Note: the PDK is modified. The flow below ran on IHP SG13G2 with a modified .lib file, in which the cells' delays, pin capacitances and power were randomly rescaled. The results are therefore not those of the original IHP SG13G2. The other PDK files (.lef, .gds, wire RC) are unchanged.

File: config.mk
export PLATFORM = ihp-sg13g2
export DESIGN_NAME = interrupt_sequencer
export DESIGN_NICKNAME = d
export VERILOG_FILES = /design/src/rtl/interrupt_sequencer.sv
export SDC_FILE = /design/constraint.sdc
export NUM_CORES = 1
export LEC_CHECK = 0
export BUFFER_PORTS_ARGS = -buffer_cell sg13g2_buf_2
export CORE_MARGIN = 25
export CORE_UTILIZATION = 52
export CTS_CLUSTER_SIZE = 4
export DETAILED_ROUTE_END_ITERATION = 6
export LIB_FILES = /design/modified/sg13g2_stdcell_typ_1p20V_25C.lib
export PLACE_DENSITY = 0.81
export SLEW_MARGIN = 20
export SYNTH_ARGS = -nofsm -noshare
export SYNTH_HDL_FRONTEND = slang
export SYNTH_SLANG_ARGS = --single-unit
File: constraint.sdc
create_clock -name clk -period 0.99 [get_ports clk]
set_input_delay 0.198 -clock clk [delete_from_list [all_inputs] [get_ports clk]]
set_output_delay 0.198 -clock clk [all_outputs]
set_load 0.01 [all_outputs]
File: src/rtl/interrupt_sequencer.sv
// Interrupt front-end: rising-edge capture into a pending register, a mask, and
// highest-index priority. Runs the INT/INTACK/EOI handshake for one in-service vector.
module interrupt_sequencer #(
   parameter int NUM_IRQ = 8,
   parameter int VEC_W   = 3
) (
   input  logic               clk,
   input  logic               rst,
   input  logic [NUM_IRQ-1:0] IRQ,
   input  logic               MASK_WE,
   input  logic [NUM_IRQ-1:0] MASK_DIN,
   input  logic               EOI,
   input  logic               INTACK,
   output logic               INT,
   output logic [VEC_W-1:0]   INTV,
   output logic               INTV_VALID,
   output logic [NUM_IRQ-1:0] PENDING,
   output logic [NUM_IRQ-1:0] IN_SERVICE,
   output logic [NUM_IRQ-1:0] MASK
);

   typedef enum logic [1:0] {IDLE, REQ, ACK, SERVICE} state_t;

   localparam logic [NUM_IRQ-1:0] ONE = NUM_IRQ'(1);

   state_t             state_reg, state_next;
   logic [NUM_IRQ-1:0] prev_reg;
   logic [NUM_IRQ-1:0] pending_reg, pending_next;
   logic [NUM_IRQ-1:0] mask_reg, mask_next;
   logic [NUM_IRQ-1:0] in_service_reg, in_service_next;
   logic               int_req_reg, int_req_next;
   logic [VEC_W-1:0]   intv_reg, intv_next;
   logic               intv_valid_reg, intv_valid_next;

   logic [NUM_IRQ-1:0] rise;
   logic [NUM_IRQ-1:0] eligible;
   logic [NUM_IRQ-1:0] ack_clear;
   logic [VEC_W-1:0]   sel;

   assign rise     = IRQ & ~prev_reg;
   assign eligible = pending_reg & ~mask_reg;

   // Ascending scan so the highest eligible index is the last one written.
   always_comb begin
      sel = '0;
      for (int i = 0; i < NUM_IRQ; i++) begin
         if (eligible[i]) begin
            sel = VEC_W'(i);
         end
      end
   end

   // A fresh edge beats the acknowledge clear on the same bit.
   generate
      for (genvar gi = 0; gi < NUM_IRQ; gi++) begin : g_pending
         assign pending_next[gi] = (pending_reg[gi] & ~ack_clear[gi]) | rise[gi];
      end
   endgenerate

   assign mask_next = MASK_WE ? MASK_DIN : mask_reg;

   always_comb begin
      state_next      = state_reg;
      int_req_next    = int_req_reg;
      intv_next       = intv_reg;
      intv_valid_next = intv_valid_reg;
      in_service_next = in_service_reg;
      ack_clear       = '0;
      case (state_reg)
         IDLE: begin
            if (eligible != '0) begin
               state_next   = REQ;
               int_req_next = 1'b1;
            end
         end
         REQ: begin
            if (eligible == '0) begin
               state_next   = IDLE;
               int_req_next = 1'b0;
            end else if (INTACK) begin
               state_next      = ACK;
               int_req_next    = 1'b0;
               intv_next       = sel;
               intv_valid_next = 1'b1;
               ack_clear       = ONE << sel;
               in_service_next = ONE << sel;
            end
         end
         ACK: begin
            if (!INTACK) begin
               state_next      = SERVICE;
               intv_valid_next = 1'b0;
            end
         end
         SERVICE: begin
            if (EOI) begin
               state_next      = IDLE;
               in_service_next = '0;
            end
         end
         default: begin
            state_next = IDLE;
         end
      endcase
   end

   always_ff @(posedge clk or posedge rst) begin
      if (rst) begin
         state_reg      <= IDLE;
         prev_reg       <= '0;
         pending_reg    <= '0;
         mask_reg       <= '0;
         in_service_reg <= '0;
         int_req_reg    <= 1'b0;
         intv_reg       <= '0;
         intv_valid_reg <= 1'b0;
      end else begin
         state_reg      <= state_next;
         prev_reg       <= IRQ;
         pending_reg    <= pending_next;
         mask_reg       <= mask_next;
         in_service_reg <= in_service_next;
         int_req_reg    <= int_req_next;
         intv_reg       <= intv_next;
         intv_valid_reg <= intv_valid_next;
      end
   end

   assign INT        = int_req_reg;
   assign INTV       = intv_reg;
   assign INTV_VALID = intv_valid_reg;
   assign PENDING    = pending_reg;
   assign IN_SERVICE = in_service_reg;
   assign MASK       = mask_reg;

endmodule

File: ihp-sg13g2_excerpts/config.mk
# From ihp-sg13g2/config.mk (excerpt)
# A value set with ?= is a default, which the design's own settings replace.
export DONT_USE_CELLS += \
sg13g2_lgcp_1 \
sg13g2_sighold \
sg13g2_slgcp_1 \
sg13g2_dfrbp_2
export CORE_MARGIN ?= 17.5
export PLACE_DENSITY ?= 0.65
export MIN_ROUTING_LAYER    ?= Metal2
export MAX_ROUTING_LAYER    ?= Metal5
File: ihp-sg13g2_excerpts/tech.lef
# From ihp-sg13g2/lef/sg13g2_tech.lef (excerpt)
LAYER Metal1
  TYPE ROUTING ;
  DIRECTION HORIZONTAL ;
  PITCH 0.42 ;
  WIDTH 0.16 ;
END Metal1
LAYER Metal2
  TYPE ROUTING ;
  DIRECTION VERTICAL ;
  PITCH 0.48 ;
  WIDTH 0.20 ;
END Metal2
LAYER Metal3
  TYPE ROUTING ;
  DIRECTION HORIZONTAL ;
  PITCH 0.42 ;
  WIDTH 0.20 ;
END Metal3
LAYER Metal4
  TYPE ROUTING ;
  DIRECTION VERTICAL ;
  PITCH 0.48 ;
  WIDTH 0.20 ;
END Metal4
LAYER Metal5
  TYPE ROUTING ;
  DIRECTION HORIZONTAL ;
  PITCH 0.42 ;
  WIDTH 0.20 ;
END Metal5
# From ihp-sg13g2/lef/sg13g2_stdcell.lef (excerpt)
SITE CoreSite
  CLASS CORE ;
  SIZE 0.48 BY 3.78 ;
END CoreSite
File: ihp-sg13g2_excerpts/setRC.tcl
# From ihp-sg13g2/setRC.tcl (excerpt)
# kohm/um and pF/um, for estimates until the routed wires are extracted.
set_layer_rc -layer Metal2 -resistance 2.53519E-03 -capacitance 1.69121E-04
set_layer_rc -layer Metal3 -resistance 1.54329E-03 -capacitance 1.82832E-04
set_layer_rc -layer Metal4 -resistance 6.31424E-04 -capacitance 1.66454E-04
set_layer_rc -layer Metal5 -resistance 6.84051E-04 -capacitance 8.57431E-05
set_wire_rc -signal -resistance 2.07259E-03 -capacitance 1.73072E-04
set_wire_rc -clock -resistance 2.48603E-03 -capacitance 1.44812E-04
File: ihp-sg13g2_excerpts/modified/cells.lib
/* modified .lib (not the original values) */
/* Excerpt of the modified library that the flow read. Cells: for some kinds of gate, the type with
   the most total area after synthesis (run 1). Some cells of the worst setup path after layout (run
   1) are included. Delay tables are given for some arcs of that path, cut to the rows and columns
   near its slews and loads. Where several tables fit an arc's edges, the slowest sets its delay;
   tables that set no delay on this path are left out. Further tables are examples, with their first
   few index points only. Other cells, attributes and tables are omitted. */
/* /design/modified/sg13g2_stdcell_typ_1p20V_25C.lib (modified) */
library (sg13g2_stdcell_typ_1p20V_25C) {
  delay_model : table_lookup;
  capacitive_load_unit (1,pf);
  leakage_power_unit : "1pW";
  time_unit : "1ns";
  voltage_unit : "1V";
  input_threshold_pct_fall : 50;
  input_threshold_pct_rise : 50;
  nom_voltage : 1.2;
  output_threshold_pct_fall : 50;
  output_threshold_pct_rise : 50;
  slew_lower_threshold_pct_fall : 20;
  slew_lower_threshold_pct_rise : 20;
  slew_upper_threshold_pct_fall : 80;
  slew_upper_threshold_pct_rise : 80;
  power_lut_template (POWER_7x7ds1) {
    variable_1 : input_transition_time;
    variable_2 : total_output_net_capacitance;
  }
  lu_table_template (TIMING_DELAY_7x7ds1) {
    variable_1 : input_net_transition;
    variable_2 : total_output_net_capacitance;
  }
  power_lut_template (passive_POWER_7x1ds1) {
    variable_1 : input_transition_time;
  }
  cell (sg13g2_a21o_1) {
    area : 12.7008;
    cell_leakage_power : 265.937;
    pin (X) {
      direction : "output";
      function : "((A1*A2)+B1)";
      timing () {
        related_pin : "A2";
        timing_sense : positive_unate;
        timing_type : combinational;
        when : "!B1";
        cell_rise (TIMING_DELAY_7x7ds1) {
          index_1 ("0.0186, 0.0966");
          index_2 ("0.001, 0.0234");
          values ( \
            "0.0728342, 0.133539", \
            "0.101403, 0.162473" \
          );
        }
      }
    }
    pin (A1) {
      direction : "input";
      capacitance : 0.00369591;
      rise_capacitance : 0.00368557;
      fall_capacitance : 0.00370626;
    }
    pin (A2) {
      direction : "input";
      capacitance : 0.00381798;
      rise_capacitance : 0.00387789;
      fall_capacitance : 0.00375806;
    }
    pin (B1) {
      direction : "input";
      capacitance : 0.00357902;
      rise_capacitance : 0.00366651;
      fall_capacitance : 0.00349154;
    }
  }
  cell (sg13g2_and4_1) {
    area : 14.5152;
    cell_leakage_power : 281.032;
    pin (X) {
      direction : "output";
      function : "(A*B*C*D)";
      timing () {
        related_pin : "A";
        timing_sense : positive_unate;
        timing_type : combinational;
        cell_rise (TIMING_DELAY_7x7ds1) {
          index_1 ("0.0186, 0.0966, 0.174");
          index_2 ("0.001, 0.0234, 0.039");
          values ( \
            "0.0876129, 0.15142, 0.186508", \
            "0.110772, 0.175108, 0.210133", \
            "0.129687, 0.194729, 0.229987" \
          );
        }
      }
    }
    pin (A) {
      direction : "input";
      capacitance : 0.00253565;
      rise_capacitance : 0.00252135;
      fall_capacitance : 0.00254996;
    }
    pin (B) {
      direction : "input";
      capacitance : 0.0026705;
      rise_capacitance : 0.00270738;
      fall_capacitance : 0.0026336;
    }
    pin (C) {
      direction : "input";
      capacitance : 0.00266557;
      rise_capacitance : 0.00271242;
      fall_capacitance : 0.00261873;
    }
    pin (D) {
      direction : "input";
      capacitance : 0.00267409;
      rise_capacitance : 0.00273104;
      fall_capacitance : 0.00261713;
    }
  }
  cell (sg13g2_buf_2) {
    area : 9.072;
    pin (X) {
      direction : "output";
      function : "A";
      timing () {
        related_pin : "A";
        timing_sense : positive_unate;
        timing_type : combinational;
        cell_rise (TIMING_DELAY_7x7ds1) {
          index_1 ("0.0186, 0.0966");
          index_2 ("0.001, 0.0468, 0.078");
          values ( \
            "0.033641, 0.0757212, 0.10198", \
            "0.056105, 0.0988338, 0.125064" \
          );
        }
      }
    }
    pin (A) {
      direction : "input";
      capacitance : 0.00243591;
      rise_capacitance : 0.00247659;
      fall_capacitance : 0.00239523;
    }
  }
  cell (sg13g2_buf_8) {
    area : 23.5872;
    cell_leakage_power : 734.251;
    pin (X) {
      direction : "output";
      function : "A";
    }
    pin (A) {
      direction : "input";
      capacitance : 0.00796618;
      rise_capacitance : 0.00809923;
      fall_capacitance : 0.00783313;
    }
  }
  cell (sg13g2_dfrbpq_1) {
    area : 48.9888;
    cell_leakage_power : 525.831;
    pin (Q) {
      direction : "output";
      function : "IQ";
      timing () {
        related_pin : "CLK";
        timing_sense : non_unate;
        timing_type : rising_edge;
        cell_rise (TIMING_DELAY_7x7ds1) {
          index_1 ("0.0186, 0.0966");
          index_2 ("0.001, 0.0234, 0.039");
          values ( \
            "0.148496, 0.210478, 0.251628", \
            "0.184189, 0.246717, 0.287977" \
          );
        }
      }
    }
    pin (CLK) {
      direction : "input";
      capacitance : 0.00304665;
      rise_capacitance : 0.00326629;
      fall_capacitance : 0.0027904;
      internal_power () {
        rise_power (passive_POWER_7x1ds1) {
          index_1 ("0.0186, 0.0966");
          values ( \
            "0.00850604, 0.00820859" \
          );
        }
      }
    }
    pin (D) {
      direction : "input";
      capacitance : 0.00156158;
      rise_capacitance : 0.00155048;
      fall_capacitance : 0.00157269;
    }
    pin (RESET_B) {
      direction : "input";
      capacitance : 0.00559533;
      rise_capacitance : 0.00560625;
      fall_capacitance : 0.00558622;
    }
    ff (IQ,IQN) {
      clear : "RESET_B'";
      clocked_on : "CLK";
      next_state : "D";
    }
  }
  cell (sg13g2_inv_1) {
    area : 5.4432;
    cell_leakage_power : 86.9444;
    pin (Y) {
      direction : "output";
      function : "!(A)";
      timing () {
        related_pin : "A";
        timing_sense : negative_unate;
        timing_type : combinational;
        cell_rise (TIMING_DELAY_7x7ds1) {
          index_1 ("0.0186, 0.0966");
          index_2 ("0.001, 0.0234, 0.039");
          values ( \
            "0.0146009, 0.0602768, 0.0909773", \
            "0.0282817, 0.0904391, 0.122363" \
          );
        }
      }
    }
    pin (A) {
      direction : "input";
      capacitance : 0.00263805;
      rise_capacitance : 0.00268566;
      fall_capacitance : 0.00259045;
    }
  }
  cell (sg13g2_mux2_1) {
    area : 18.144;
    cell_leakage_power : 436.02;
    pin (X) {
      direction : "output";
      function : "(!S*A0)+(S*A1)";
      timing () {
        related_pin : "A0";
        timing_sense : positive_unate;
        timing_type : combinational;
        cell_rise (TIMING_DELAY_7x7ds1) {
          index_1 ("0.0186, 0.0966, 0.174");
          index_2 ("0.001, 0.0234, 0.039");
          values ( \
            "0.0676534, 0.128128, 0.16614", \
            "0.0980647, 0.158824, 0.196918", \
            "0.118759, 0.180283, 0.2185" \
          );
        }
      }
      internal_power () {
        related_pin : "S";
        rise_power (POWER_7x7ds1) {
          index_1 ("0.0186, 0.0966");
          index_2 ("0.001, 0.0234, 0.039");
          values ( \
            "0.00953061, 0.00993024, 0.00995911", \
            "0.0094347, 0.00981407, 0.00987539" \
          );
        }
      }
    }
    pin (A0) {
      direction : "input";
      capacitance : 0.00250249;
      rise_capacitance : 0.00254071;
      fall_capacitance : 0.00246427;
    }
    pin (A1) {
      direction : "input";
      capacitance : 0.00259615;
      rise_capacitance : 0.00263421;
      fall_capacitance : 0.00255809;
    }
    pin (S) {
      direction : "input";
      capacitance : 0.00454528;
      rise_capacitance : 0.00458693;
      fall_capacitance : 0.00450363;
    }
  }
  cell (sg13g2_nand2b_1) {
    area : 9.072;
    cell_leakage_power : 169.776;
    pin (Y) {
      direction : "output";
      function : "!(!A_N*B)";
    }
    pin (A_N) {
      direction : "input";
      capacitance : 0.00291483;
      rise_capacitance : 0.00295373;
      fall_capacitance : 0.00287594;
    }
    pin (B) {
      direction : "input";
      capacitance : 0.00393298;
      rise_capacitance : 0.00408682;
      fall_capacitance : 0.00377915;
    }
  }
  cell (sg13g2_nand4_1) {
    area : 10.8864;
    pin (Y) {
      direction : "output";
      function : "!(A*B*C*D)";
      timing () {
        related_pin : "A";
        timing_sense : negative_unate;
        timing_type : combinational;
        cell_fall (TIMING_DELAY_7x7ds1) {
          index_1 ("0.0186, 0.0966");
          index_2 ("0.001, 0.0234");
          values ( \
            "0.0422852, 0.174795", \
            "0.06163, 0.199431" \
          );
        }
      }
    }
    pin (A) {
      direction : "input";
      capacitance : 0.00373234;
      rise_capacitance : 0.00377321;
      fall_capacitance : 0.00369145;
    }
    pin (B) {
      direction : "input";
      capacitance : 0.00391344;
      rise_capacitance : 0.00403907;
      fall_capacitance : 0.0037878;
    }
    pin (C) {
      direction : "input";
      capacitance : 0.00393779;
      rise_capacitance : 0.00407995;
      fall_capacitance : 0.00379564;
    }
    pin (D) {
      direction : "input";
      capacitance : 0.00389914;
      rise_capacitance : 0.00405765;
      fall_capacitance : 0.00374065;
    }
  }
  cell (sg13g2_nor2b_1) {
    area : 9.072;
    cell_leakage_power : 207.11;
    pin (Y) {
      direction : "output";
      function : "!(A+!B_N)";
    }
    pin (A) {
      direction : "input";
      capacitance : 0.00353741;
      rise_capacitance : 0.00362683;
      fall_capacitance : 0.00344799;
    }
    pin (B_N) {
      direction : "input";
      capacitance : 0.00274178;
      rise_capacitance : 0.00277832;
      fall_capacitance : 0.00270525;
    }
  }
  cell (sg13g2_nor2b_2) {
    area : 12.7008;
    pin (Y) {
      direction : "output";
      function : "!(A+!B_N)";
      timing () {
        related_pin : "B_N";
        timing_sense : positive_unate;
        timing_type : combinational;
        cell_rise (TIMING_DELAY_7x7ds1) {
          index_1 ("0.0186, 0.0966");
          index_2 ("0.001, 0.0468");
          values ( \
            "0.0518478, 0.141228", \
            "0.0769454, 0.166404" \
          );
        }
      }
    }
    pin (A) {
      direction : "input";
      capacitance : 0.0068627;
      rise_capacitance : 0.00705186;
      fall_capacitance : 0.00667355;
    }
    pin (B_N) {
      direction : "input";
      capacitance : 0.00324337;
      rise_capacitance : 0.00329727;
      fall_capacitance : 0.00318946;
    }
  }
  cell (sg13g2_o21ai_1) {
    area : 9.072;
    cell_leakage_power : 157.034;
    pin (Y) {
      direction : "output";
      function : "!((A1+A2)*B1)";
      timing () {
        related_pin : "A1";
        timing_sense : negative_unate;
        timing_type : combinational;
        cell_rise (TIMING_DELAY_7x7ds1) {
          index_1 ("0.0966, 0.174, 0.3294");
          index_2 ("0.001, 0.0234, 0.039");
          values ( \
            "0.104883, 0.281635, 0.400039", \
            "0.125272, 0.312142, 0.430979", \
            "0.154198, 0.367973, 0.4918" \
          );
        }
      }
      internal_power () {
        related_pin : "B1";
        rise_power (POWER_7x7ds1) {
          index_1 ("0.0186, 0.0966");
          index_2 ("0.001, 0.0234, 0.039");
          values ( \
            "0.00150174, 0.00195714, 0.00195038", \
            "0.00136574, 0.00174785, 0.0017824" \
          );
        }
      }
    }
    pin (A1) {
      direction : "input";
      capacitance : 0.00320297;
      rise_capacitance : 0.00329097;
      fall_capacitance : 0.00311497;
    }
    pin (A2) {
      direction : "input";
      capacitance : 0.00317357;
      rise_capacitance : 0.00335116;
      fall_capacitance : 0.00299598;
    }
    pin (B1) {
      direction : "input";
      capacitance : 0.00304915;
      rise_capacitance : 0.00313464;
      fall_capacitance : 0.00296366;
    }
  }
  cell (sg13g2_or2_1) {
    area : 9.072;
    cell_leakage_power : 136.725;
    pin (X) {
      direction : "output";
      function : "(A+B)";
      timing () {
        related_pin : "A";
        timing_sense : positive_unate;
        timing_type : combinational;
        cell_rise (TIMING_DELAY_7x7ds1) {
          index_1 ("0.0186, 0.0966, 0.174");
          index_2 ("0.001, 0.0234, 0.039");
          values ( \
            "0.0467844, 0.101543, 0.137592", \
            "0.0776302, 0.132823, 0.168917", \
            "0.0975225, 0.153437, 0.189496" \
          );
        }
      }
    }
    pin (A) {
      direction : "input";
      capacitance : 0.00251812;
      rise_capacitance : 0.00250849;
      fall_capacitance : 0.00252775;
    }
    pin (B) {
      direction : "input";
      capacitance : 0.00234306;
      rise_capacitance : 0.00239594;
      fall_capacitance : 0.00229018;
    }
  }
}
# results with the modified .lib
Cells and area after synthesis (run 1), for the excerpt's cell types --
Instances and area:
- dfrbpq_1 | count 39, area 1910.6 um^2
- o21ai_1 | count 21, area 190.5 um^2
- mux2_1 | count 8, area 145.2 um^2
- a21o_1 | count 11, area 139.7 um^2
- nand2b_1 | count 10, area 90.7 um^2
- inv_1 | count 13, area 70.8 um^2
- nor2b_1 | count 7, area 63.5 um^2
- buf_8 | count 1, area 23.6 um^2
- buf_2 | count 2, area 18.1 um^2
- or2_1 | count 2, area 18.1 um^2
- and4_1 | count 1, area 14.5 um^2
- nor2b_2 | count 1, area 12.7 um^2
- nand4_1 | count 1, area 10.9 um^2
- types not in the excerpt (12) | count 33, area 297.6 um^2
- total | count 150, area 3006.5 um^2

Worst setup path after layout (run 1), arc by arc --
Loads are pin plus wire capacitance. Wire resistance can move a delay away from a plain table lookup.
Start of the path: path kind register -> register, launch clock arrival 0.1238 ns
Arcs:
- dfrbpq_1 | pins CLK->Q, transitions rise->rise, input wire delay 0.0000 ns, input slew 0.0230 ns, load capacitance 0.0139 pF, arc delay 0.1860 ns, output arrival 0.3099 ns
- nand2b_1 | pins A_N->Y, transitions rise->rise, input wire delay 0.0002 ns, input slew 0.0617 ns, load capacitance 0.0143 pF, arc delay 0.0810 ns, output arrival 0.3911 ns
- nor2b_2 | pins B_N->Y, transitions rise->rise, input wire delay 0.0002 ns, input slew 0.0548 ns, load capacitance 0.0202 pF, arc delay 0.1009 ns, output arrival 0.4922 ns
- nand4_1 | pins A->Y, transitions rise->fall, input wire delay 0.0002 ns, input slew 0.0659 ns, load capacitance 0.0093 pF, arc delay 0.1040 ns, output arrival 0.5964 ns
- o21ai_1 | pins A1->Y, transitions fall->rise, input wire delay 0.0001 ns, input slew 0.1010 ns, load capacitance 0.0064 pF, arc delay 0.1488 ns, output arrival 0.7454 ns
- buf_1 | pins A->X, transitions rise->rise, input wire delay 0.0001 ns, input slew 0.1114 ns, load capacitance 0.0099 pF, arc delay 0.0679 ns, output arrival 0.8134 ns
- buf_2 | pins A->X, transitions rise->rise, input wire delay 0.0002 ns, input slew 0.0307 ns, load capacitance 0.0328 pF, arc delay 0.0663 ns, output arrival 0.8798 ns
- a21o_1 | pins A2->X, transitions rise->rise, input wire delay 0.0002 ns, input slew 0.0456 ns, load capacitance 0.0056 pF, arc delay 0.0951 ns, output arrival 0.9751 ns
End of the path: arrival 0.9752 ns, data required time 1.0048 ns, path slack 0.0296 ns

# results with the modified .lib
==> results of run 1 <==
-- repair_timing --
action	CTS	global route
endpoints found under the setup margin	0	10
resized for setup	0	2
setup buffers	0	3
-- how the worst min path moves through the flow --
stage	from	to	slack (ns)	cells after the start
final	IRQ[4]	prev_reg[4]$_DFF_PP0_	0.14	1
after floorplan	IRQ[0]	prev_reg[0]$_DFF_PP0_	0.23	0
after detailed placement	prev_reg[4]$_DFF_PP0_	PENDING[4]$_DFF_PP0_	0.25	1
after CTS	IRQ[4]	prev_reg[4]$_DFF_PP0_	0.13	1
after global placement	prev_reg[4]$_DFF_PP0_	PENDING[4]$_DFF_PP0_	0.24	1
after global routing	IRQ[4]	prev_reg[4]$_DFF_PP0_	0.13	1
-- critical path, delay by kind of cell (launching register included) --
kind	cells	cell delay, ns
AO/OA/AOI/OAI	2	0.25
AND/OR/NAND/NOR	3	0.28
buffers and inverters	2	0.14
flip-flops	1	0.19
-- area by class of cell --
cell class	instances	share of cell area
sequential	39	0.5169
multi-input combinational	93	0.2619
timing repair buffer	67	0.1628
clock buffer	10	0.03923
inverter	13	0.01913
-- power by group through the flow --
stage	clock network, W	registers (W)	logic (W)
CTS	0.000627	0.00203	0.000825
detailed placement	0	0.00204	0.000817
finish	0.000620	0.00203	0.000833
global route	0.000695	0.00206	0.000935
global placement	0	0.00202	0.000785
floorplan	0	0.00204	0.000499
-- through the flow --
step / area (um2) / worst slack, ns / setup TNS, ns / instances
after floorplan: 3006 / 0.06799 / 0 / 150
after global placement: 3522 / 0.1036 / 0 / 209
after detailed placement: 3522 / 0.04006 / 0 / 209
after CTS: 3667 / 0.02456 / 0 / 219
after global routing: 3700 / -0.02889 / -0.1396 / 222
final: 3700 / 0.02958 / 0 / 222
-- synthesized netlist by cell type --
library cell   n  area, um2
nor3_1         2      18.14
o21ai_1       21      190.5
buf_1          2      14.52
nor2b_2        1      12.70
and4_1         1      14.52
nor2b_1        7      63.50
nand2b_1      10      90.72
nand3_1        2      18.14
buf_8          1      23.59
nand4_1        1      10.89
inv_1         13      70.76
nand2b_2       2      29.03
or2_1          2      18.14
nor2_2         1      10.89
nor3_2         1      16.33
a21oi_2        1      14.52
nand3b_1       1      12.70
a21o_1        11      139.7
buf_2          2      18.14
dfrbpq_1      39       1911
nand2_1        9      65.32
and2_1         1      9.072
mux2_1         8      145.2
nor2_1         6      43.55
a21oi_1        5      45.36
-- layout by cell type (no fill, tap or decap), types with 2 or more instances in the layout --
cell type   n
buf_2      51
dfrbpq_1   38
o21ai_1    21
buf_1      14
inv_1      13
a21o_1     11
buf_4      11
nand2b_1   10
nand2_1     9
mux2_1      8
nor2b_1     7
nor2_1      6
a21oi_1     5
nand2b_2    2
or2_1       2
nand3_1     2
nor3_1      2
-- metal layers --
layer,vias to the layer above,GRT usage
Metal3,45,0.07687
Metal2,616,0.1602
Metal1,675,-
Metal4,5,0.002343
Metal5,-,0
-- cell families after synthesis --
logic type | after synthesis | share of synthesized area
simple gates | 47 | 0.1442
flops | 39 | 0.6355
compound gates | 38 | 0.1298
buf+inv | 18 | 0.04225
mux | 8 | 0.04828
==> qor.csv, run 1 <==
metric,value,unit
crit_path_end,IN_SERVICE[3]$_DFFE_PP0P_,
syn_area_per_cell,20.04,um2
ant_nets,0,
hp-class,in -> reg,
setup_viol,0,
syn_nets,171,
overflow,0,
drt_pass1_iterations,4,
p_per_area,942.4,nW/um2
highest_layer,Metal5,
drv_fanout,0,
period_minus_slack,0.9604,ns
power.leakage,171.4,nW
cell_internal_pwr,0.002524,W
insertion_delay,0.13,ns
dp_hpwl,5116,um
p_comb_frac,0.239,
start_kind,flop,
layout-drive-gt1-share,0.3153,
htree_levels,3,
netSwitchingFraction,0.2761,
row_count,19,
regToRegStartpoint,MASK[2]$_DFFE_PP0P_,
wl_metal2,3658,um
clock_skew,0.002270,ns
place_congestion,0.5404,
multi_input_area,968.9,um2
critical_path_class,reg -> reg,
cp_slowest_cell,dfrbpq_1,
ys_ff_latch,39,
cts.sinks,39,
antenna_found_initial,0,
track_usage,0.05730,
fin_nets,244,
synth-seq-area-share,0.6355,
start_util,0.5555,
slowest_delay,0.19,ns
ys_warn_count,1,
filler_cell_count,253,
dieHeight,126.0,um
whs,0.1375,ns
relSlewSlack,0.9393,
worst_slew_pin_slew,0.1522,ns
wl_per_cell,28.93,um
p_total,0.003486,W
diodes,0,
port-buffer-count,49,
io_pins,50,
cts.path.max_buffers,2,
routed_wl,6423,um
grt_pass1_vias,1357,
crit_start,MASK[2]$_DFFE_PP0P_,
drcViolationCount,0,
cts_tree,built,
route.metal3.wl,2482,um
synthCells,150,
vias,1341,
reg2regPathDepth,7,
coreArea,5412,um2
hold_buffers,0,
syn2layout_area_growth,23.05,%
cts-root-buf,buf_4,
status,"complete, no violations",
crit_required,1.00,ns
die_w,126.0,um
final_core_util,0.6835,
regArea,1912,um2
pwr-share-seq,0.583,
arrival,0.98,ns
clk_pin_slew,0.02,ns
first_iter_violations,75,
nWellTaps,0,
end_kind,flop,
routed_via_density,6.041,
cap_violations,0,
grt_pass1_wl,9547,um
syn-cell-area,3006,um2
min_period_over_period,0.9701,
grt_max_degree,9,
die_area,15880,um2
vdd_drop_max,5343,uV
power.switching,0.0009625,W
crit_fanout,6,
regToRegSetupSlack,0.03,ns
dr_wl_metal4,256,um
drv_slew,0,
cts_made_buffers,9,
timing.rr.end,IN_SERVICE[3]$_DFFE_PP0P_,
crit_chain,nand2b_1 > nor2b_2 > nand4_1 > o21ai_1 > buf_1 > buf_2 > a21o_1,
synth_cell_type_count,25,
fmax,1.041,GHz
clkPwrFrac,0.178,
hold_violations,0,
No activity file was read; power rests on OpenSTA's default activity.
==> run 2: changes to the inputs <==
REMOVE_ABC_BUFFERS = 1   (was default)
# results with the modified .lib
==> qor.csv, run 2 (synthesis results as in run 1) <==
metric,value,unit
fmax,1.085,GHz
vdd_drop_max,6207,uV
routed_via_density,6.019,
fin_nets,238,
first_iter_violations,121,
overflow,0,
end_kind,flop,
cap_violations,0,
rsz0062_at_grt,false,
mostFrequentLayoutCell,buf_2,
hold_violations,0,
grt_pass1_wl,9388,um
slowest_delay,0.20,ns
final_core_util,0.6721,
drt_pass1_iterations,4,
htree_levels,3,
final_cell_mix,"53 x buf_2, 39 x dfrbpq_1, 21 x o21ai_1",
coreArea,5412,um2
row_count,19,
place_congestion,0.5205,
grt_max_degree,9,
wl_per_cell,27.65,um
clk_pin_slew,0.03,ns
track_usage,0.05481,
dp_hpwl,4810,um
cts.path.max_buffers,2,
crit_chain,nor2b_1 > nor2_2 > nand4_1 > buf_1 > nand2b_1 > mux2_1,
hp-class,in -> reg,
antenna_found_initial,0,
vias,1300,
routed_wl,5973,um
cts_made_buffers,9,
worst_slew_pin_slew,0.1648,ns
grt_pass1_vias,1414,
cts-root-buf,buf_4,
ant_nets,0,
drv_fanout,0,
relSlewSlack,0.9343,
diodes,0,
period_minus_slack,0.9221,ns
drv_slew,0,
clock_skew,0.002764,ns
layout-drive-gt1-share,0.3241,
final_area,3638,um2
crit_required,1.00,ns
placed_cells,206,
place_ws,0.06043,ns
fin_ws,0.06794,ns
status,"complete, no violations",
arrival,0.94,ns
die_area,15880,um2
start_util,0.5555,
power.leakage,170.1,nW
critPathBufInv,1,
dieHeight,126.0,um
place_area,3487,um2
setup_viol,0,
crit_fanout,5,
min_period_over_period,0.9314,
start_kind,flop,
crit_family,simple AND/OR/NAND/NOR gates,
p_per_area,947.1,nW/um2
cts_tree,built,
insertion_delay,0.12,ns
cp_slowest_cell,dfrbpq_1,
setup_tns,0,ns
hold_buffers,0,
drcViolationCount,0,
port-buffer-count,49,
critical_path_class,reg -> reg,
die_w,126.0,um
cts.sinks,39,
syn2layout_area_growth,21.00,%
io_pins,50,
finalNonFillerCells,216,
nWellTaps,0,
## run 2: path summary, 6_finish.rpt
kind	start	end	slack [ns]	cells after the start
min	IRQ[6]	prev_reg[6]$_DFF_PP0_	0.14	1
min in group asynchronous	rst	MASK[4]$_DFFE_PP0P_	0.34	2
max	PENDING[6]$_DFF_PP0_	INTV[0]$_DFFE_PP0P_	0.07	6
max reg2reg	PENDING[6]$_DFF_PP0_	INTV[0]$_DFFE_PP0P_	0.07	6
max in group asynchronous	rst	IN_SERVICE[3]$_DFFE_PP0P_	0.45	4
min reg2reg	prev_reg[5]$_DFF_PP0_	PENDING[5]$_DFF_PP0_	0.26	1
## run 2: layout make-up
class	count	area (um2)
sequential	39	1911
fill	278	1774
multi-input combinational	93	972.5
timing repair buffer	61	538.9
clock buffer	10	145.2
inverter	13	70.76
## run 2: worst reg2reg max path, delay by kind of cell, from the launching register on
kind	cells	stage delay, ns
buf+inv	1	0.07
mux	1	0.15
flops	1	0.20
simple gates	4	0.41
## run 2: timing repair
action | CTS | global route
endpoints found under the setup margin | 0 | 9
gates resized for setup | 0 | 2
setup buffers | 0 | 0
## run 2: stage by stage
stage | hold slack (ns) | total power, W
2_1_floorplan | 0.2286 | 0.002503
3_5_place_dp | 0.2547 | 0.002843
6_report | 0.1424 | 0.003445
3_3_place_gp | 0.2445 | 0.002798
4_1_cts | 0.1388 | 0.003465
5_1_grt | 0.1246 | 0.003661
## run 2: where the power goes
| part | switching [W] | total (W) | internal (W) |
|---|---|---|---|
| clock | 0.000347 | 0.000611 | 0.000263 |
| sequential | 0.000140 | 0.00203 | 0.00189 |
| combinational | 0.000450 | 0.000804 | 0.000354 |
## run 2: layer usage
metal / up-vias / track usage / wire length, um / share of wire
Metal2: 612 / 0.1459 / 3266 / 0.55
Metal5: - / 0 / 0 / 0
Metal4: 0 / 0 / 101 / 0.017
Metal3: 24 / 0.08093 / 2605 / 0.44
Metal1: 664 / - / - / -
==> run 3: changes to the inputs <==
CELL_PAD_IN_SITES_DETAIL_PLACEMENT = 0   (was default)
CELL_PAD_IN_SITES_GLOBAL_PLACEMENT = 1   (was default)
CORE_UTILIZATION = 42   (was 52)
PLACE_DENSITY = default   (was 0.81)
PLACE_DENSITY_LB_ADDON = 0.1   (was default)
# results with the modified .lib
==> qor.csv, run 3 (synthesis results as in run 1) <==
metric,value,unit
crit_fanout,5,
arrival,0.93,ns
dp_hpwl,4951,um
htree_levels,3,
rsz0062_at_grt,false,
row_count,21,
grt_pass1_vias,1372,
die_area,18120,um2
grt_pass1_wl,9295,um
cts.sinks,39,
regToRegSetupSlack,0.07,ns
reg2regPathDepth,6,
end_kind,flop,
hold_violations,0,
cap_violations,0,
critical_path_class,reg -> reg,
mostFrequentLayoutCell,buf_2,
timing.rr.end,IN_SERVICE[2]$_DFFE_PP0P_,
nWellTaps,0,
worst_slew_pin_slew,0.1457,ns
power.leakage,273.1,nW
relSlewSlack,0.9419,
cp_slowest_cell,dfrbpq_1,
setup_viol,0,
coreArea,6668,um2
hold-path-endpoint,prev_reg[6]$_DFF_PP0_,
whs,0.1387,ns
crit_chain,nand2b_2 > and2_1 > nand4_1 > o21ai_1 > buf_1 > a21o_1,
track_usage,0.04852,
drcViolationCount,0,
setup_tns,0,ns
vias,1240,
diodes,0,
clk_pin_slew,0.03,ns
overflow,0,
cts_made_buffers,9,
cts.path.max_buffers,2,
regToRegStartpoint,MASK[4]$_DFFE_PP0P_,
syn2layout_area_growth,21.73,%
drv_slew,0,
slowest_delay,0.20,ns
dr_wl_metal4,44,um
drv_fanout,0,
drt_pass1_iterations,3,
fin_nets,241,
period_minus_slack,0.9172,ns
final_cell_mix,"52 x buf_2, 39 x dfrbpq_1, 21 x o21ai_1",
first_iter_violations,40,
routed_via_density,5.662,
cts-root-buf,buf_4,
die_w,134.6,um
status,"complete, no violations",
hold_buffers,0,
antenna_found_initial,0,
ant_nets,0,
port-buffer-count,49,
crit_required,1.01,ns
hold_depth,1,
dieHeight,134.6,um
place_congestion,0.5305,
clock_skew,0.002184,ns
route.metal3.wl,2865,um
insertion_delay,0.12,ns
start_util,0.4509,
wl_metal2,3173,um
grt_max_degree,9,
wl_per_cell,27.78,um
io_pins,50,
min_period_over_period,0.9264,
holdCritStartpoint,IRQ[6],
routed_wl,6084,um
p_per_area,942.7,nW/um2
vdd_drop_max,11370,uV
cts_tree,built,
start_kind,flop,
layout-drive-gt1-share,0.3151,
fmax,1.090,GHz
hp-class,in -> reg,
-- run 3: cell count changes in the layout (fill, tap and decap cells not counted) --
cell	before	now
a21oi_1	5	4
buf_1	8	12
a21oi_2	1	2
buf_2	53	52
nor2b_1	6	7
nor2b_2	2	1
-- run 3: layout make-up --
cell class / instances / area [um2]
Multi-Input combinational cell: 93 / 974.3
Timing Repair Buffer: 64 / 558.8
Inverter: 13 / 70.76
Fill cell: 394 / 3008
Sequential cell: 39 / 1911
Clock buffer: 10 / 145.2
-- run 3: per-layer routing --
metal / part of all wire / global-route usage / vias up
Metal3: 0.47 / 0.08018 / 8
Metal1: - / - / 668
Metal4: 0.0072 / 0 / 0
Metal5: 0 / 0 / -
Metal2: 0.52 / 0.1180 / 564
-- run 3: through the flow --
step | std cells | setup WS (ns) | power (W) | util | cell area, um2
finish | 219 | 0.07282 | 0.003450 | 0.5488 | 3660
global route | 219 | 0.004691 | 0.003681 | 0.5488 | 3660
detailed placement | 209 | 0.06318 | 0.002852 | 0.5263 | 3509
floorplan | 145 | -0.1845 | 0.002503 | - | 2950
global placement | 209 | 0.09575 | 0.002826 | 0.5263 | 3509
CTS | 219 | 0.06272 | 0.003492 | 0.5480 | 3654
-- run 3: worst max path at each step --
stage / startpoint / endpoint / slack, ns / cells after the start
2_1_floorplan: MASK[5]$_DFFE_PP0P_ / IN_SERVICE[0]$_DFFE_PP0P_ / -0.18 / 5
3_3_place_gp: PENDING[1]$_DFF_PP0_ / INTV[0]$_DFFE_PP0P_ / 0.1 / 5
3_5_place_dp: PENDING[1]$_DFF_PP0_ / INTV[0]$_DFFE_PP0P_ / 0.06 / 5
4_1_cts: PENDING[1]$_DFF_PP0_ / INTV[0]$_DFFE_PP0P_ / 0.06 / 5
5_1_grt: MASK[2]$_DFFE_PP0P_ / IN_SERVICE[2]$_DFFE_PP0P_ / 0.005 / 6
6_report: MASK[4]$_DFFE_PP0P_ / IN_SERVICE[2]$_DFFE_PP0P_ / 0.07 / 6
-- run 3: where the power goes --
part           internal [W]  switching (W)
logic              0.000354       0.000445
clock network      0.000264       0.000364
registers           0.00189       0.000133
total               0.00251       0.000942
-- run 3: timing repair --
action	in CTS	in global routing
hold endpoints to repair	0	0
gates resized for setup	0	1
setup endpoints to repair	0	1
setup buffers	0	0
-- run 3: worst max-delay path, delay by kind of cell, from the launching register on --
family / cells / cell delay (ns)
AND/OR/NAND/NOR: 3 / 0.26
AO/OA/AOI/OAI: 2 / 0.25
flip-flops: 1 / 0.20
buffers and inverters: 1 / 0.10
